**src/rtl/alu_pkg.sv**
```systemverilog
// Shared encodings for the multi-cycle ALU: function codes, FSM states and
// the bit positions of the registered flag vector.
package alu_pkg;

  localparam logic [2:0] FN_SUB_AB = 3'b000;
  localparam logic [2:0] FN_SUB_BA = 3'b001;
  localparam logic [2:0] FN_PASS_A = 3'b010;
  localparam logic [2:0] FN_PASS_B = 3'b011;
  localparam logic [2:0] FN_ADD    = 3'b100;
  localparam logic [2:0] FN_AND    = 3'b101;
  localparam logic [2:0] FN_XOR    = 3'b110;
  localparam logic [2:0] FN_MUL    = 3'b111;

  typedef enum logic [1:0] {
    ST_IDLE = 2'd0,
    ST_BUSY = 2'd1,
    ST_DONE = 2'd2
  } state_e;

  localparam int FLG_Z  = 0;
  localparam int FLG_N  = 1;
  localparam int FLG_CY = 2;
  localparam int FLG_V  = 3;
  localparam int NFLG   = 4;

endpackage

```
**src/rtl/alu_mul_seq.sv**
```systemverilog
// Iterative shift-add multiplier: one partial-product step per cycle, W steps.
// The final step is exposed combinationally so the caller can register it directly.
module alu_mul_seq #(
  parameter int W = 16
) (
  input  logic           clk,
  input  logic           rst_n,
  input  logic           i_start,
  input  logic [W-1:0]   i_a,
  input  logic [W-1:0]   i_b,
  output logic           o_done,
  output logic [2*W-1:0] o_prod
);

  localparam int CW = $clog2(W) + 1;

  logic [W-1:0]   r_a;
  logic [2*W-1:0] r_acc;
  logic [CW-1:0]  r_cnt;
  logic           r_run;

  logic [W-1:0]   w_addend;
  logic [W:0]     w_sum;
  logic [2*W-1:0] w_next;

  // Multiplier lives in the low half of the accumulator and drains out as the
  // product shifts in from the top.
  always_comb begin
    w_addend = r_acc[0] ? r_a : '0;
    w_sum    = {1'b0, r_acc[2*W-1:W]} + {1'b0, w_addend};
    w_next   = {w_sum, r_acc[W-1:1]};
  end

  assign o_done = r_run && (r_cnt == CW'(W - 1));
  assign o_prod = w_next;

  always_ff @(posedge clk) begin
    if (!rst_n) begin
      r_a   <= '0;
      r_acc <= '0;
      r_cnt <= '0;
      r_run <= 1'b0;
    end else if (i_start) begin
      r_a   <= i_a;
      r_acc <= {{W{1'b0}}, i_b};
      r_cnt <= '0;
      r_run <= 1'b1;
    end else if (r_run) begin
      r_acc <= w_next;
      r_cnt <= r_cnt + 1'b1;
      if (o_done) r_run <= 1'b0;
    end
  end

endmodule

```
**src/rtl/alu_mc.sv**
```systemverilog
// Multi-cycle ALU with valid/ready handshake on both sides; single-cycle
// functions finish at accept, multiply runs through the shift-add sequencer.
module alu_mc
  import alu_pkg::*;
#(
  parameter int W = 16
) (
  input  logic         clk,
  input  logic         rst_n,
  input  logic         in_valid,
  output logic         in_ready,
  input  logic [W-1:0] A,
  input  logic [W-1:0] B,
  input  logic [2:0]   fn,
  output logic         out_valid,
  input  logic         out_ready,
  output logic [W-1:0] C,
  output logic         Z,
  output logic         N,
  output logic         CY,
  output logic         V
);

  state_e r_state, w_state_nxt;

  logic [W-1:0]    r_c;
  logic [NFLG-1:0] r_flags;

  logic            w_in_ready;
  logic            w_out_valid;
  logic            w_accept;
  logic            w_is_mul;
  logic            w_mul_start;
  logic            w_mul_done;
  logic [2*W-1:0]  w_mul_prod;
  logic            w_load_alu;
  logic            w_load_mul;

  logic [W:0]      w_alu_wide;
  logic [W-1:0]    w_alu_c;
  logic            w_alu_cy;
  logic            w_alu_v;
  logic [NFLG-1:0] w_alu_flags;
  logic [NFLG-1:0] w_mul_flags;

  assign w_is_mul    = (fn == FN_MUL);
  assign w_accept    = in_valid && w_in_ready;
  assign w_mul_start = w_accept && w_is_mul;
  assign w_load_alu  = w_accept && !w_is_mul;
  assign w_load_mul  = (r_state == ST_BUSY) && w_mul_done;

  alu_mul_seq #(.W(W)) u_mul (
    .clk     (clk),
    .rst_n   (rst_n),
    .i_start (w_mul_start),
    .i_a     (A),
    .i_b     (B),
    .o_done  (w_mul_done),
    .o_prod  (w_mul_prod)
  );

  // Single-cycle datapath; everything runs at W+1 bits so bit W is the carry/borrow.
  always_comb begin
    w_alu_wide = '0;
    w_alu_cy   = 1'b0;
    w_alu_v    = 1'b0;
    case (fn)
      FN_SUB_AB: begin
        w_alu_wide = {1'b0, A} - {1'b0, B};
        w_alu_cy   = w_alu_wide[W];
        w_alu_v    = (A[W-1] ^ B[W-1]) & (w_alu_wide[W-1] ^ A[W-1]);
      end
      FN_SUB_BA: begin
        w_alu_wide = {1'b0, B} - {1'b0, A};
        w_alu_cy   = w_alu_wide[W];
        w_alu_v    = (A[W-1] ^ B[W-1]) & (w_alu_wide[W-1] ^ B[W-1]);
      end
      FN_PASS_A: w_alu_wide = {1'b0, A};
      FN_PASS_B: w_alu_wide = {1'b0, B};
      FN_ADD: begin
        w_alu_wide = {1'b0, A} + {1'b0, B};
        w_alu_cy   = w_alu_wide[W];
        w_alu_v    = ~(A[W-1] ^ B[W-1]) & (w_alu_wide[W-1] ^ A[W-1]);
      end
      FN_AND:    w_alu_wide = {1'b0, A & B};
      FN_XOR:    w_alu_wide = {1'b0, A ^ B};
      FN_MUL:    w_alu_wide = '0;
    endcase
    w_alu_c = w_alu_wide[W-1:0];

    w_alu_flags         = '0;
    w_alu_flags[FLG_Z]  = (w_alu_c == '0);
    w_alu_flags[FLG_N]  = w_alu_c[W-1];
    w_alu_flags[FLG_CY] = w_alu_cy;
    w_alu_flags[FLG_V]  = w_alu_v;

    w_mul_flags         = '0;
    w_mul_flags[FLG_Z]  = (w_mul_prod[W-1:0] == '0);
    w_mul_flags[FLG_N]  = w_mul_prod[W-1];
    w_mul_flags[FLG_CY] = |w_mul_prod[2*W-1:W];
  end

  always_ff @(posedge clk) begin
    if (!rst_n) r_state <= ST_IDLE;
    else        r_state <= w_state_nxt;
  end

  always_comb begin
    w_state_nxt = r_state;
    w_in_ready  = 1'b0;
    w_out_valid = 1'b0;
    case (r_state)
      ST_IDLE: begin
        w_in_ready = 1'b1;
        if (in_valid) w_state_nxt = w_is_mul ? ST_BUSY : ST_DONE;
      end
      ST_BUSY: begin
        if (w_mul_done) w_state_nxt = ST_DONE;
      end
      ST_DONE: begin
        w_out_valid = 1'b1;
        w_in_ready  = out_ready;
        if (out_ready) begin
          if (in_valid) w_state_nxt = w_is_mul ? ST_BUSY : ST_DONE;
          else          w_state_nxt = ST_IDLE;
        end
      end
      default: w_state_nxt = ST_IDLE;
    endcase
  end

  // Result registers only move on a single-cycle accept or the last multiply step,
  // so they stay frozen for the whole DONE window.
  always_ff @(posedge clk) begin
    if (!rst_n) begin
      r_c     <= '0;
      r_flags <= '0;
    end else if (w_load_alu) begin
      r_c     <= w_alu_c;
      r_flags <= w_alu_flags;
    end else if (w_load_mul) begin
      r_c     <= w_mul_prod[W-1:0];
      r_flags <= w_mul_flags;
    end
  end

  assign in_ready  = w_in_ready;
  assign out_valid = w_out_valid;
  assign C         = r_c;
  assign Z         = r_flags[FLG_Z];
  assign N         = r_flags[FLG_N];
  assign CY        = r_flags[FLG_CY];
  assign V         = r_flags[FLG_V];

endmodule

```
**config.mk**
```make
export PLATFORM = ihp-sg13g2
export DESIGN_NAME = alu_mc
export DESIGN_NICKNAME = d
export VERILOG_FILES = /design/src/rtl/alu_pkg.sv /design/src/rtl/alu_mul_seq.sv /design/src/rtl/alu_mc.sv
export SDC_FILE = /design/constraint.sdc
export NUM_CORES = 1
export LEC_CHECK = 0
export BUFFER_PORTS_ARGS = -buffer_cell sg13g2_buf_2
export CAP_MARGIN = 40
export CORE_AREA = 22 22 267 173
export CTS_BUF_LIST = sg13g2_buf_16
export CTS_CLUSTER_DIAMETER = 200
export DETAILED_ROUTE_END_ITERATION = 12
export DIE_AREA = 0 0 289 195
export GPL_TIMING_DRIVEN = 0
export PLACE_DENSITY = 0.68
export SYNTH_ARGS = -nofsm -noshare
export SYNTH_HDL_FRONTEND = slang
export SYNTH_HIERARCHICAL = 1
export SYNTH_SLANG_ARGS = --single-unit
```
**constraint.sdc**
```tcl
create_clock -name clk -period 3.48 [get_ports clk]
set_input_delay 0.348 -clock clk [delete_from_list [all_inputs] [get_ports clk]]
set_output_delay 0.348 -clock clk [all_outputs]
set_load 0.1 [all_outputs]
```
* Word level (Yosys, flattened, before mapping)
Index checks and enable logic that the tools add are counted.
** Storage, ports and cells
- Flip-flop bits (word level) :: 76
- Input port bits :: 39
- Output and inout bits :: 22
- Logic and storage cells :: 73
** Cells by class
- Add/sub/neg operators :: 5
- Eq/ne operators :: 13
- Mux-type cells :: 21
- Bitwise operators :: 11
- Reduce and logical (&&, ||, !) cells :: 15
** Operator list (number)
- $pmux 16 s8 :: 1
- $mux 16 :: 5
- $add 16x16->17 :: 2
- $sub 16x16->17 :: 2
- $logic_not 16->1 :: 2
- $and 16x16->16 :: 1
- $reduce_or 16->1 :: 1
- $xor 16x16->16 :: 1
- $eq 3x3->1 const B :: 4
- $mux 2 :: 5
- $mux 4 :: 2
- $eq 3x2->1 const B :: 2
- $ne 2x2->1 const B :: 3
- $pmux 1 s3 :: 2
- $pmux 2 s3 :: 1
- $add 5x1->5 const B :: 1
- $eq 5x4->1 const B :: 1
- $logic_and 1x1->1 :: 5
- $mux 1 :: 4
- $reduce_bool 2->1 :: 2
- $xor 1x1->1 :: 4
- $and 1x1->1 :: 3
- $eq 3x1->1 const B :: 1
- $logic_not 3->1 :: 1
- 8 further kinds :: 9

* Depth between registers and ports, before layout
Gate-level depths: netlist of the first run.
- Depth after elaboration :: 5
- Depth in mapped cells :: 20
- Mapped depth without buffers :: 18

* By module
Netlist of the first run, hierarchy kept.
** Modules (own cells, without submodules)
- alu_mc :: instances 1, cells each 847, area an instance 9143.9 um^2, sequential area each 1028.8 um^2
- alu_mul_seq :: instances 1, cells each 516, area an instance 6909.0 um^2, sequential area each 2645.4 um^2

* Least setup slack after synthesis of the first run
OpenSTA, ideal clock, no wires.
- Kind :: register to register
- Start :: register u_mul.r_acc[16]
- End :: register r_flags[2]
- Arrival :: 2388 ps
- Data required time :: 3351 ps
- Setup slack :: 963 ps
- Stages on the path, launching flop included :: 20
- Buffers on the path :: 1
- Period minus slack after synthesis :: 2517 ps
- Cell sequence :: dfrbpq_1 a22oi_1 o21ai_1 a221oi_1 o21ai_1 a221oi_1 buf_4 nor3_1 nor4_2 nand2_2 a21oi_1 nor3_2 and3_1 o21ai_1 xnor2_1 nor4_1 nand4_1 mux2_1 o21ai_1 a21oi_1
** On the way
- Word-level cells in the longest chain between the ends :: 4
** RTL lines
- start, declared :: RTL line alu_mul_seq.sv:18 : logic [2*W-1:0] r_acc;
- start signal, assigned :: RTL line alu_mul_seq.sv:45 : r_acc <= {{W{1'b0}}, i_b};
- start signal, assigned :: RTL line alu_mul_seq.sv:49 : r_acc <= w_next;
- $add 16x16->17 :: RTL line alu_mul_seq.sv:30 : w_sum = {1'b0, r_acc[2*W-1:W]} + {1'b0, w_addend};
- named net w_mul_prod[29] :: RTL line alu_mc.sv:35 : logic [2*W-1:0] w_mul_prod;
- $reduce_or 16->1 :: RTL line alu_mc.sv:100 : w_mul_flags[FLG_CY] = |w_mul_prod[2*W-1:W];
- $mux 4 :: RTL line alu_mc.sv:141 : end else if (w_load_mul) begin
- $mux 4 :: RTL line alu_mc.sv:138 : end else if (w_load_alu) begin
- end signal, assigned :: RTL line alu_mc.sv:140 : r_flags <= w_alu_flags;
- end signal, assigned :: RTL line alu_mc.sv:143 : r_flags <= w_mul_flags;
- end, declared :: RTL line alu_mc.sv:27 : logic [NFLG-1:0] r_flags;
The timed path passes the listed nets, and every way through them passes these cells. The select of a mux whose other input is x is not followed.
A chain may end at the register's enable or synchronous reset.

* Worst setup path after layout of the first run
- Start :: input port fn[1]
- End :: register u_mul.r_acc[29]
** On the way
- Word-level cells in the longest chain between the ends :: 3
** RTL lines
- start, declared :: RTL line alu_mc.sv:14 : input logic [2:0] fn,
- $eq 3x3->1 :: RTL line alu_mc.sv:46 : assign w_is_mul = (fn == FN_MUL);
- $logic_and 1x1->1 :: RTL line alu_mc.sv:48 : assign w_mul_start = w_accept && w_is_mul;
- named net w_mul_start :: RTL line alu_mc.sv:33 : logic w_mul_start;
- $reduce_or 2->1 (no line)
The timed path passes the listed nets, and every way through them passes these cells.

==> flow_summary.ini, run 1 <==
[timing]
min_period_ns = 3.28
grt_setup_unrepaired = no
drv_slew = 0
fmax_ghz = 0.305
drv_fanout = 1
fin_crit_sh_pct = 94.3
finalSetupViolCount = 0
tightest_slew_ns = 0.530
fin_setup_tns_ns = 0
hold_viol_final = 0
slew_headroom_pct = 78.9
finClkSkew_ns = 0.00361

[logic_synthesis]
avgSynthCellArea_um2 = 11.8
synth_common_cells = nand2_1 (194), nor2_1 (162), a21oi_1 (141), o21ai_1 (124), buf_1 (92)
synth.distinct_cells = 43
synthTopCellsByArea = dfrbpq_1 (23%), nand2_1 (8.8%), a21oi_1 (8.0%), nor2_1 (7.3%), o21ai_1 (7.0%)
synth_cells = 1363
yosys.area.top_type = dfrbpq_1
yosys_warnings = 4
synth-seq-cells = 75
synth_top_area_share_pct = 22.9
synth_area_um2 = 16100
ys.flop_type = dfrbpq_1
ys_seq_area_share_pct = 22.9
yosysMostFrequentCell = nand2_1

[critical_path]
path_class = input pin to flop
critPathMaxFanout = 8
r2r_setup_slack_ns = 0.36
path_cells = buf_1 > buf_1 > buf_1 > buf_1 > buf_1 > buf_1 > buf_1 > buf_1 > and4_1 > buf_1 > inv_1 > buf_1 > nand2_1 > buf_1 > buf_1 > nor4_1
critPathRequiredTime_ns = 3.56
worstSetupStartpointType = input pin
crit_slowest_cell = buf_1
crit_top_cell = buf_1
slowest_delay_ns = 0.29
cp-end-kind = flop
critPathArrivalTime_ns = 3.36

[worst_hold_path]
min_path_type = flop to flop

[drt]
wirelength_um = 50400
dr_total_vias = 10400
wl_per_cell_um = 31.4
drtAntennaViolNets = 0
drt_iter0_drc = 725
drc_errors = 0
firstDrtPassIters = 5
viasPerCell = 6.50

[outcome]
status = finished with violations
violations = fanout limit

[finish]
final_area_um2 = 18500
n_antenna_cell = 0
regArea_um2 = 3670
num-nets-final = 1639
drive_above_1_share_pct = 9.61
fill_cells = 2256
multi_input_area_um2 = 10600
area_growth_pct = 15.5

[cts]
clk_path_buf_depth = 2
cts_made_buffers = 17
htree_levels = 4
cts_tree = done
cts_root_buffer = buf_16
cts_sinks = 75
clk_pin_slew_worst_paths_ns = 0.03
clk_latency_ns = 0.22
postCtsHoldBufs = 0

[power_and_ir_drop]
powerDensity_nw_per_um2 = 157
leakage_uw = 1.16
ir_drop_v = 0.00738

[placed_design]
portBuffers = 57
place_area_um2 = 17700
gp_congestion = 0.573
hpwl_um = 42500

[floorplan]
io_pins = 61
fp.dieH_um = 195
dieWidth_um = 289
rows = 39
fp.dieArea_um2 = 56400
taps = 0
initial_utilization_pct = 44.5
core_area_um2 = 36100

[grt]
antenna_found_initial = 0
grt_pass1_wl_um = 73700
grt_pass1_vias = 10300
track_usage_pct = 11.4
grt_max_degree = 17
grt.overflow.total = 0

[run]
max_cap_viol_count = 0
==> area by class of cell <==
class                           instances  area share (%)
Clock inverter                          5           0.147
Timing Repair Buffer                  145            6.24
Clock buffer                           17            4.16
Tie cell                               75            2.94
Buffer                                140            7.87
Inverter                               49            1.46
Sequential cell                        75            19.8
Multi-Input combinational cell       1097            57.4
==> critical path: cells and delay by family <==
family	cells	cell delay, ns
buffers and inverters	13	2.54
AND/OR/NAND/NOR	3	0.46
==> metal layers <==
| layer | wire, um | vias up | track usage [%] |
|---|---|---|---|
| Metal1 | - | 5168 | - |
| Metal2 | 19300 | 4763 | 20.9 |
| Metal3 | 28300 | 443 | 23.7 |
| Metal4 | 2090 | 53 | 0.137 |
| Metal5 | 716 | - | 0.398 |
==> placed cells by master, fill, tap and decap left out, types with 2 or more instances in the layout <==
cell      synthesis  routed
a21oi_1         141     141
buf_8            16      16
a21o_1           29      29
o21ai_1         124     124
nor4_1           27      27
a22oi_1          25      25
and3_1            9       9
tiehi             2      75
or2_2             2       2
a221oi_1         41      41
inv_2             2       2
buf_1            92     179
nand2_2           3       3
and4_1            3       3
nor4_2            5       5
dfrbpq_1         75      75
nor2_2            5       5
nand2b_1         31      31
nor2b_1          27      27
nand2_1         194     194
nand3_1          44      44
nor3_2            3       3
nand4_1          19      19
nor2_1          162     162
nand3b_1         11      11
or2_1            12      12
buf_4            16      16
inv_1            47      52
xor2_1           11      11
buf_16            1      18
mux2_1           29      29
xnor2_1          36      36
buf_2            15      73
or4_1             6       6
and2_1           29      29
nand2b_2          4       4
a21oi_2           4       4
or3_1            12      12
nor3_1           45      45
==> registers in the layout, indices dropped and copies added, names as in the netlist <==
| signal | count |
|---|---|
| C | 15 |
| r_flags | 4 |
| r_state | 2 |
| u_mul/r_a | 16 |
| u_mul/r_acc | 32 |
| u_mul/r_cnt | 5 |
| u_mul/r_run | 1 |
==> logic make-up after synthesis <==
| group | count (synthesis) | share of synthesized area, % |
|---|---|---|
| and+or+nand+nor | 656 | 35.5 |
| AOI/OAI and AO/OA | 364 | 23.0 |
| buffers and inverters | 189 | 10.8 |
| DFF | 75 | 22.9 |
| xor gates and xnor gates | 47 | 4.25 |
| muxes | 30 | 3.52 |
| other | 2 | 0.0904 |
==> final timing paths <==
check / depth (start not counted) / endpoint / from
hold reg to reg: 2 / u_mul/r_a[3] / u_mul/r_a[3]
setup / recovery: 16 / u_mul/r_acc[29] / fn[1]
hold / removal: 2 / u_mul/r_a[3] / u_mul/r_a[3]
setup reg to reg: 20 / r_flags[2] / u_mul/r_acc[16]
==> metrics by stage <==
step                      power [uW]  worst slack [ns]  hold slack, ns  instances  util [%]
after CTS                       2890             0.315           0.314       1600      51.3
final                           2910             0.200           0.331       1603      51.4
after floorplan                 1670             0.963           0.294       1436         -
after global placement          1840             0.376           0.315       1493      47.4
after global routing            2990            0.0567           0.324       1603      51.4
after detailed placement        1870             0.111           0.327       1578      49.1
==> power by group <==
part | total (uW) | internal (uW) | switching [uW]
Clock | 1010 | 708 | 306
Sequential | 1220 | 1210 | 16.7
Combinational | 669 | 224 | 445
Total | 2910 | 2140 | 767
==> repair_timing <==
item,in CTS,in global routing
resized for setup,0,0
setup buffers,0,3
setup endpoints to repair,0,1
No activity file was read; power rests on OpenSTA's default activity.
==> run 2, diff against run 1 <==
Settings changed: RECOVER_POWER from default to 100.
==> flow_summary.ini, run 2 (synthesis results as in run 1) <==
[drt]
dr_wl_metal4_um = 2170
drtAntennaViolNets = 0
wirelength_um = 50300
dr_total_vias = 10400
dr_wl_metal3_um = 28300
drt-metal2-wl_um = 19100
drt_iter0_drc = 617
drc_errors = 0
firstDrtPassIters = 5
viasPerCell = 6.47
wl_per_cell_um = 31.4

[cts]
cts_made_buffers = 17
clk_pin_slew_worst_paths_ns = 0.03
cts_root_buffer = buf_16
clk_path_buf_depth = 2
cts_sinks = 75
htree_levels = 4
cts_tree = done
clk_latency_ns = 0.22

[critical_path]
path_cells = buf_1 > buf_1 > buf_1 > buf_1 > buf_1 > buf_1 > buf_1 > buf_1 > and4_1 > buf_1 > inv_1 > buf_1 > nand2_1 > buf_1 > buf_1 > nor4_1
r2r-end = r_flags[2]
cp-end-kind = flop
critPathMaxFanout = 8
worstSetupStartpointType = input pin
crit_slowest_cell = buf_1
slowest_delay_ns = 0.29
rr_startpoint = u_mul/r_acc[16]
crit_top_cell = buf_1
critPathRequiredTime_ns = 3.56
crit_family = buffers and inverters
rr_worst_depth = 20
r2r_setup_slack_ns = 0.35
path_class = input pin to flop
timing.critical_path.buf_inv = 13
critPathArrivalTime_ns = 3.38

[timing]
finClkSkew_ns = 0.00343
finalSetupViolCount = 0
drv_slew = 0
min_period_ns = 3.30
tightest_slew_ns = 0.501
slew_headroom_pct = 80.0
grt_setup_unrepaired = no
fmax_ghz = 0.303
fin_setup_tns_ns = 0
hold_viol_final = 0
fin_crit_sh_pct = 94.8
drv_fanout = 1

[finish]
fill_cells = 2273
drive_above_1_share_pct = 7.67
regArea_um2 = 3670
multi_input_area_um2 = 10600
n_antenna_cell = 0
final_area_um2 = 18400
largest_reg_flops = 32
area_growth_pct = 14.9
final_common_cell = buf_1
num-nets-final = 1639
final_util_pct = 51.1
layout_common_cells = buf_1 (206), nand2_1 (195), nor2_1 (163)
top_register = u_mul/r_acc

[worst_hold_path]
hold_start = u_mul/r_acc[26]
hold_depth = 2
min_path_type = flop to flop
hold-path-endpoint = u_mul/r_acc[26]

[floorplan]
initial_utilization_pct = 44.5
dieWidth_um = 289
fp.dieArea_um2 = 56400
io_pins = 61
fp.dieH_um = 195
taps = 0
core_area_um2 = 36100
rows = 39

[outcome]
status = finished with violations
violations = fanout limit

[placed_design]
hpwl_um = 42500
place_area_um2 = 17700
gp_congestion = 0.573
portBuffers = 57

[grt]
grt_pass1_wl_um = 73700
grt_max_degree = 17
grt_pass1_vias = 10300
grt.overflow.total = 0
track_usage_pct = 11.4
antenna_found_initial = 0

[run]
max_cap_viol_count = 0

[power_and_ir_drop]
leakage_uw = 1.17
ir_drop_v = 0.00738
powerDensity_nw_per_um2 = 157
## run 2: layout make-up
class                   instances  area share (%)
multi-input cells            1097            57.5
flip-flops and latches         75            19.9
plain buffers                 140            7.73
repair buffers                145            6.05
clock buffers                  17            4.18
tie cells                      75            2.95
inverters                      49            1.47
clock inverters                 5           0.148
## run 2: per-layer routing
layer	share of wire (%)	GRT usage, %	up-vias
Metal2	38	20.9	4736
Metal4	4.3	0.137	46
Metal3	56	23.7	417
Metal5	1.4	0.398	-
Metal1	-	-	5165
## run 2: through the flow
stage	cells	hold WS [ns]	power (uW)	setup slack, ns
floorplan	1436	0.294	1670	0.963
global route	1603	0.324	2980	0.0567
detailed placement	1578	0.327	1870	0.111
finish	1603	0.316	2900	0.181
global placement	1493	0.315	1840	0.376
CTS	1600	0.314	2890	0.315
## run 2: how the worst max path moves through the flow
stage / slack [ns] / startpoint / endpoint / depth (start not counted)
global route: 0.06 / u_mul/r_acc[16] / r_flags[2] / 20
global placement: 0.38 / u_mul/r_acc[16] / r_flags[2] / 19
detailed placement: 0.11 / fn[1] / u_mul/r_acc[29] / 16
floorplan: 0.96 / u_mul/r_acc[16] / r_flags[2] / 19
CTS: 0.32 / u_mul/r_acc[16] / r_flags[2] / 19
finish: 0.18 / fn[1] / u_mul/r_acc[29] / 16
## run 2: timing repair
action,4_1_cts,5_1_grt
setup buffers,0,3
hold buffers,0,0
resized for setup,0,0
setup endpoints to repair,0,1
## run 2: worst reg2reg max path: cells and delay by family (launching register included)
kind | cells | stage delay [ns]
flops | 1 | 0.22
simple gates | 6 | 0.99
buf+inv | 2 | 0.24
mux | 1 | 0.17
compound gates | 10 | 1.27
xor+xnor | 1 | 0.12
## run 2: power breakdown
group	switching (uW)	internal, uW
clock network	309	708
logic	442	216
registers	16.4	1210
==> run 3, diff against run 2 <==
Settings changed: CORE_AREA 22 22 267 173 to 22 22 282 182, DIE_AREA 0 0 289 195 to 0 0 304 204, PLACE_DENSITY 0.68 to 0.63.
==> flow_summary.ini, run 3 (synthesis results as in run 1) <==
[outcome]
status = finished with violations
violations = fanout limit

[timing]
fin_setup_tns_ns = 0
hold_viol_final = 0
grt_setup_unrepaired = no
slew_headroom_pct = 78.1
finalSetupViolCount = 0
fin_crit_sh_pct = 94.6
fmax_ghz = 0.304
finClkSkew_ns = 0.00510
drv_fanout = 1
min_period_ns = 3.29
tightest_slew_ns = 0.549
drv_slew = 0
setup_ws_ns = 0.189

[floorplan]
core_area_um2 = 41200
fp.dieArea_um2 = 62000
initial_utilization_pct = 38.9
dieWidth_um = 304
taps = 0
io_pins = 61
fp.dieH_um = 204
rows = 42

[cts]
cts_tree = done
cts_root_buffer = buf_16
cts_sinks = 75
clk_latency_ns = 0.22
postCtsHoldBufs = 0
htree_levels = 4
cts_made_buffers = 17
clk_path_buf_depth = 2
clk_pin_slew_worst_paths_ns = 0.02
post-cts-setup-buffer-count = 0
cts.repair.resized = 0

[finish]
largest_reg_flops = 32
num-nets-final = 1636
final_area_um2 = 18400
fill_cells = 2695
final_util_pct = 44.7
area_growth_pct = 14.8
n_antenna_cell = 0
regArea_um2 = 3670
layout_common_cells = buf_1 (202), nand2_1 (195), nor2_1 (162)
final_common_cell = buf_1
drive_above_1_share_pct = 7.69
multi_input_area_um2 = 10600
top_register = u_mul/r_acc

[critical_path]
critPathArrivalTime_ns = 3.38
cp-end-kind = flop
rr_startpoint = u_mul/r_acc[16]
worstSetupStartpointType = input pin
rr_worst_depth = 19
r2r_setup_slack_ns = 0.24
critPathMaxFanout = 8
path_class = input pin to flop
r2r-end = r_flags[2]
critPathRequiredTime_ns = 3.57

[drt]
drt_iter0_drc = 683
viasPerCell = 6.41
wl_per_cell_um = 31.5
drtAntennaViolNets = 0
drc_errors = 0
firstDrtPassIters = 6
wirelength_um = 50300
dr_total_vias = 10300

[run]
max_cap_viol_count = 0

[worst_hold_path]
hold-path-endpoint = u_mul/r_acc[26]
min_path_type = flop to flop
hold_start = u_mul/r_acc[26]
hold_depth = 2

[power_and_ir_drop]
p_sw_uw = 767
p_comb_share_pct = 22.7
seq_power_share_pct = 42.2
leakage_uw = 1.49
powerDensity_nw_per_um2 = 157
p_int_uw = 2130
swShare_pct = 26.5
ir_drop_v = 0.00609
power_frac_clock_pct = 35.2

[grt]
grt_pass1_vias = 10500
antenna_found_initial = 0
use_metal2_pct = 18.7
grt_use_metal3_pct = 22.2
grt.overflow.total = 0
grt_use_metal4_pct = 0.139
grt_max_degree = 17
track_usage_pct = 10.5
busiest_layer = Metal3
grt_pass1_wl_um = 74200

[placed_design]
portBuffers = 57
gp_congestion = 0.547
place_area_um2 = 17700
hpwl_um = 43100
pre_cts_ws_ns = 0.0842
==> run 3: worst max-delay path by stage <==
stage          cells past startpoint  slack (ns)            start         endpoint
4_1_cts                           19        0.29  u_mul/r_acc[16]       r_flags[2]
3_5_place_dp                      16        0.08            fn[1]  u_mul/r_acc[29]
2_1_floorplan                     19        0.96  u_mul/r_acc[16]       r_flags[2]
6_report                          17        0.19             B[0]       r_flags[0]
3_3_place_gp                      19        0.36  u_mul/r_acc[16]       r_flags[2]
5_1_grt                           17        0.02             B[0]       r_flags[0]
==> run 3: cell type report <==
class	count	area share, %
plain buffers	140	7.78
clock buffers	17	4.18
clock inverters	5	0.148
inverters	49	1.47
multi-input cells	1097	57.6
flip-flops and latches	75	19.9
tie cells	75	2.95
repair buffers	142	5.94
==> run 3: critical path: stages <==
cell and delay [ns]:
buf_2 0.09, dlygate4sd2_1 0.23, buf_1 0.17, and3_1 0.17, a221oi_1 0.06, nand3b_1 0.20
a221oi_1 0.24, buf_1 0.19, buf_1 0.13, buf_1 0.20, nand2_1 0.18, mux2_1 0.17
a22oi_1 0.20, nand4_1 0.17, nor4_1 0.34, nand4_1 0.18, o21ai_1 0.11
==> run 3: routing by layer <==
layer	vias to the layer above	wire length (um)
Metal5	-	673
Metal2	4718	19000
Metal1	5141	-
Metal3	357	28900
Metal4	36	1790
==> run 3: power by group through the flow <==
stage          registers (uW)  logic, uW  clock network (uW)
3_5_place_dp             1230        645                   0
5_1_grt                  1220        702                1060
4_1_cts                  1220        648                1020
2_1_floorplan            1280        394                   0
6_report                 1220        657                1020
3_3_place_gp             1230        611                   0
==> run 3: through the flow <==
step	hold slack, ns	instances	total power, uW
3_3_place_gp	0.314	1493	1840
5_1_grt	0.319	1600	2990
4_1_cts	0.304	1600	2890
3_5_place_dp	0.319	1578	1880
6_report	0.320	1600	2900
2_1_floorplan	0.294	1436	1670
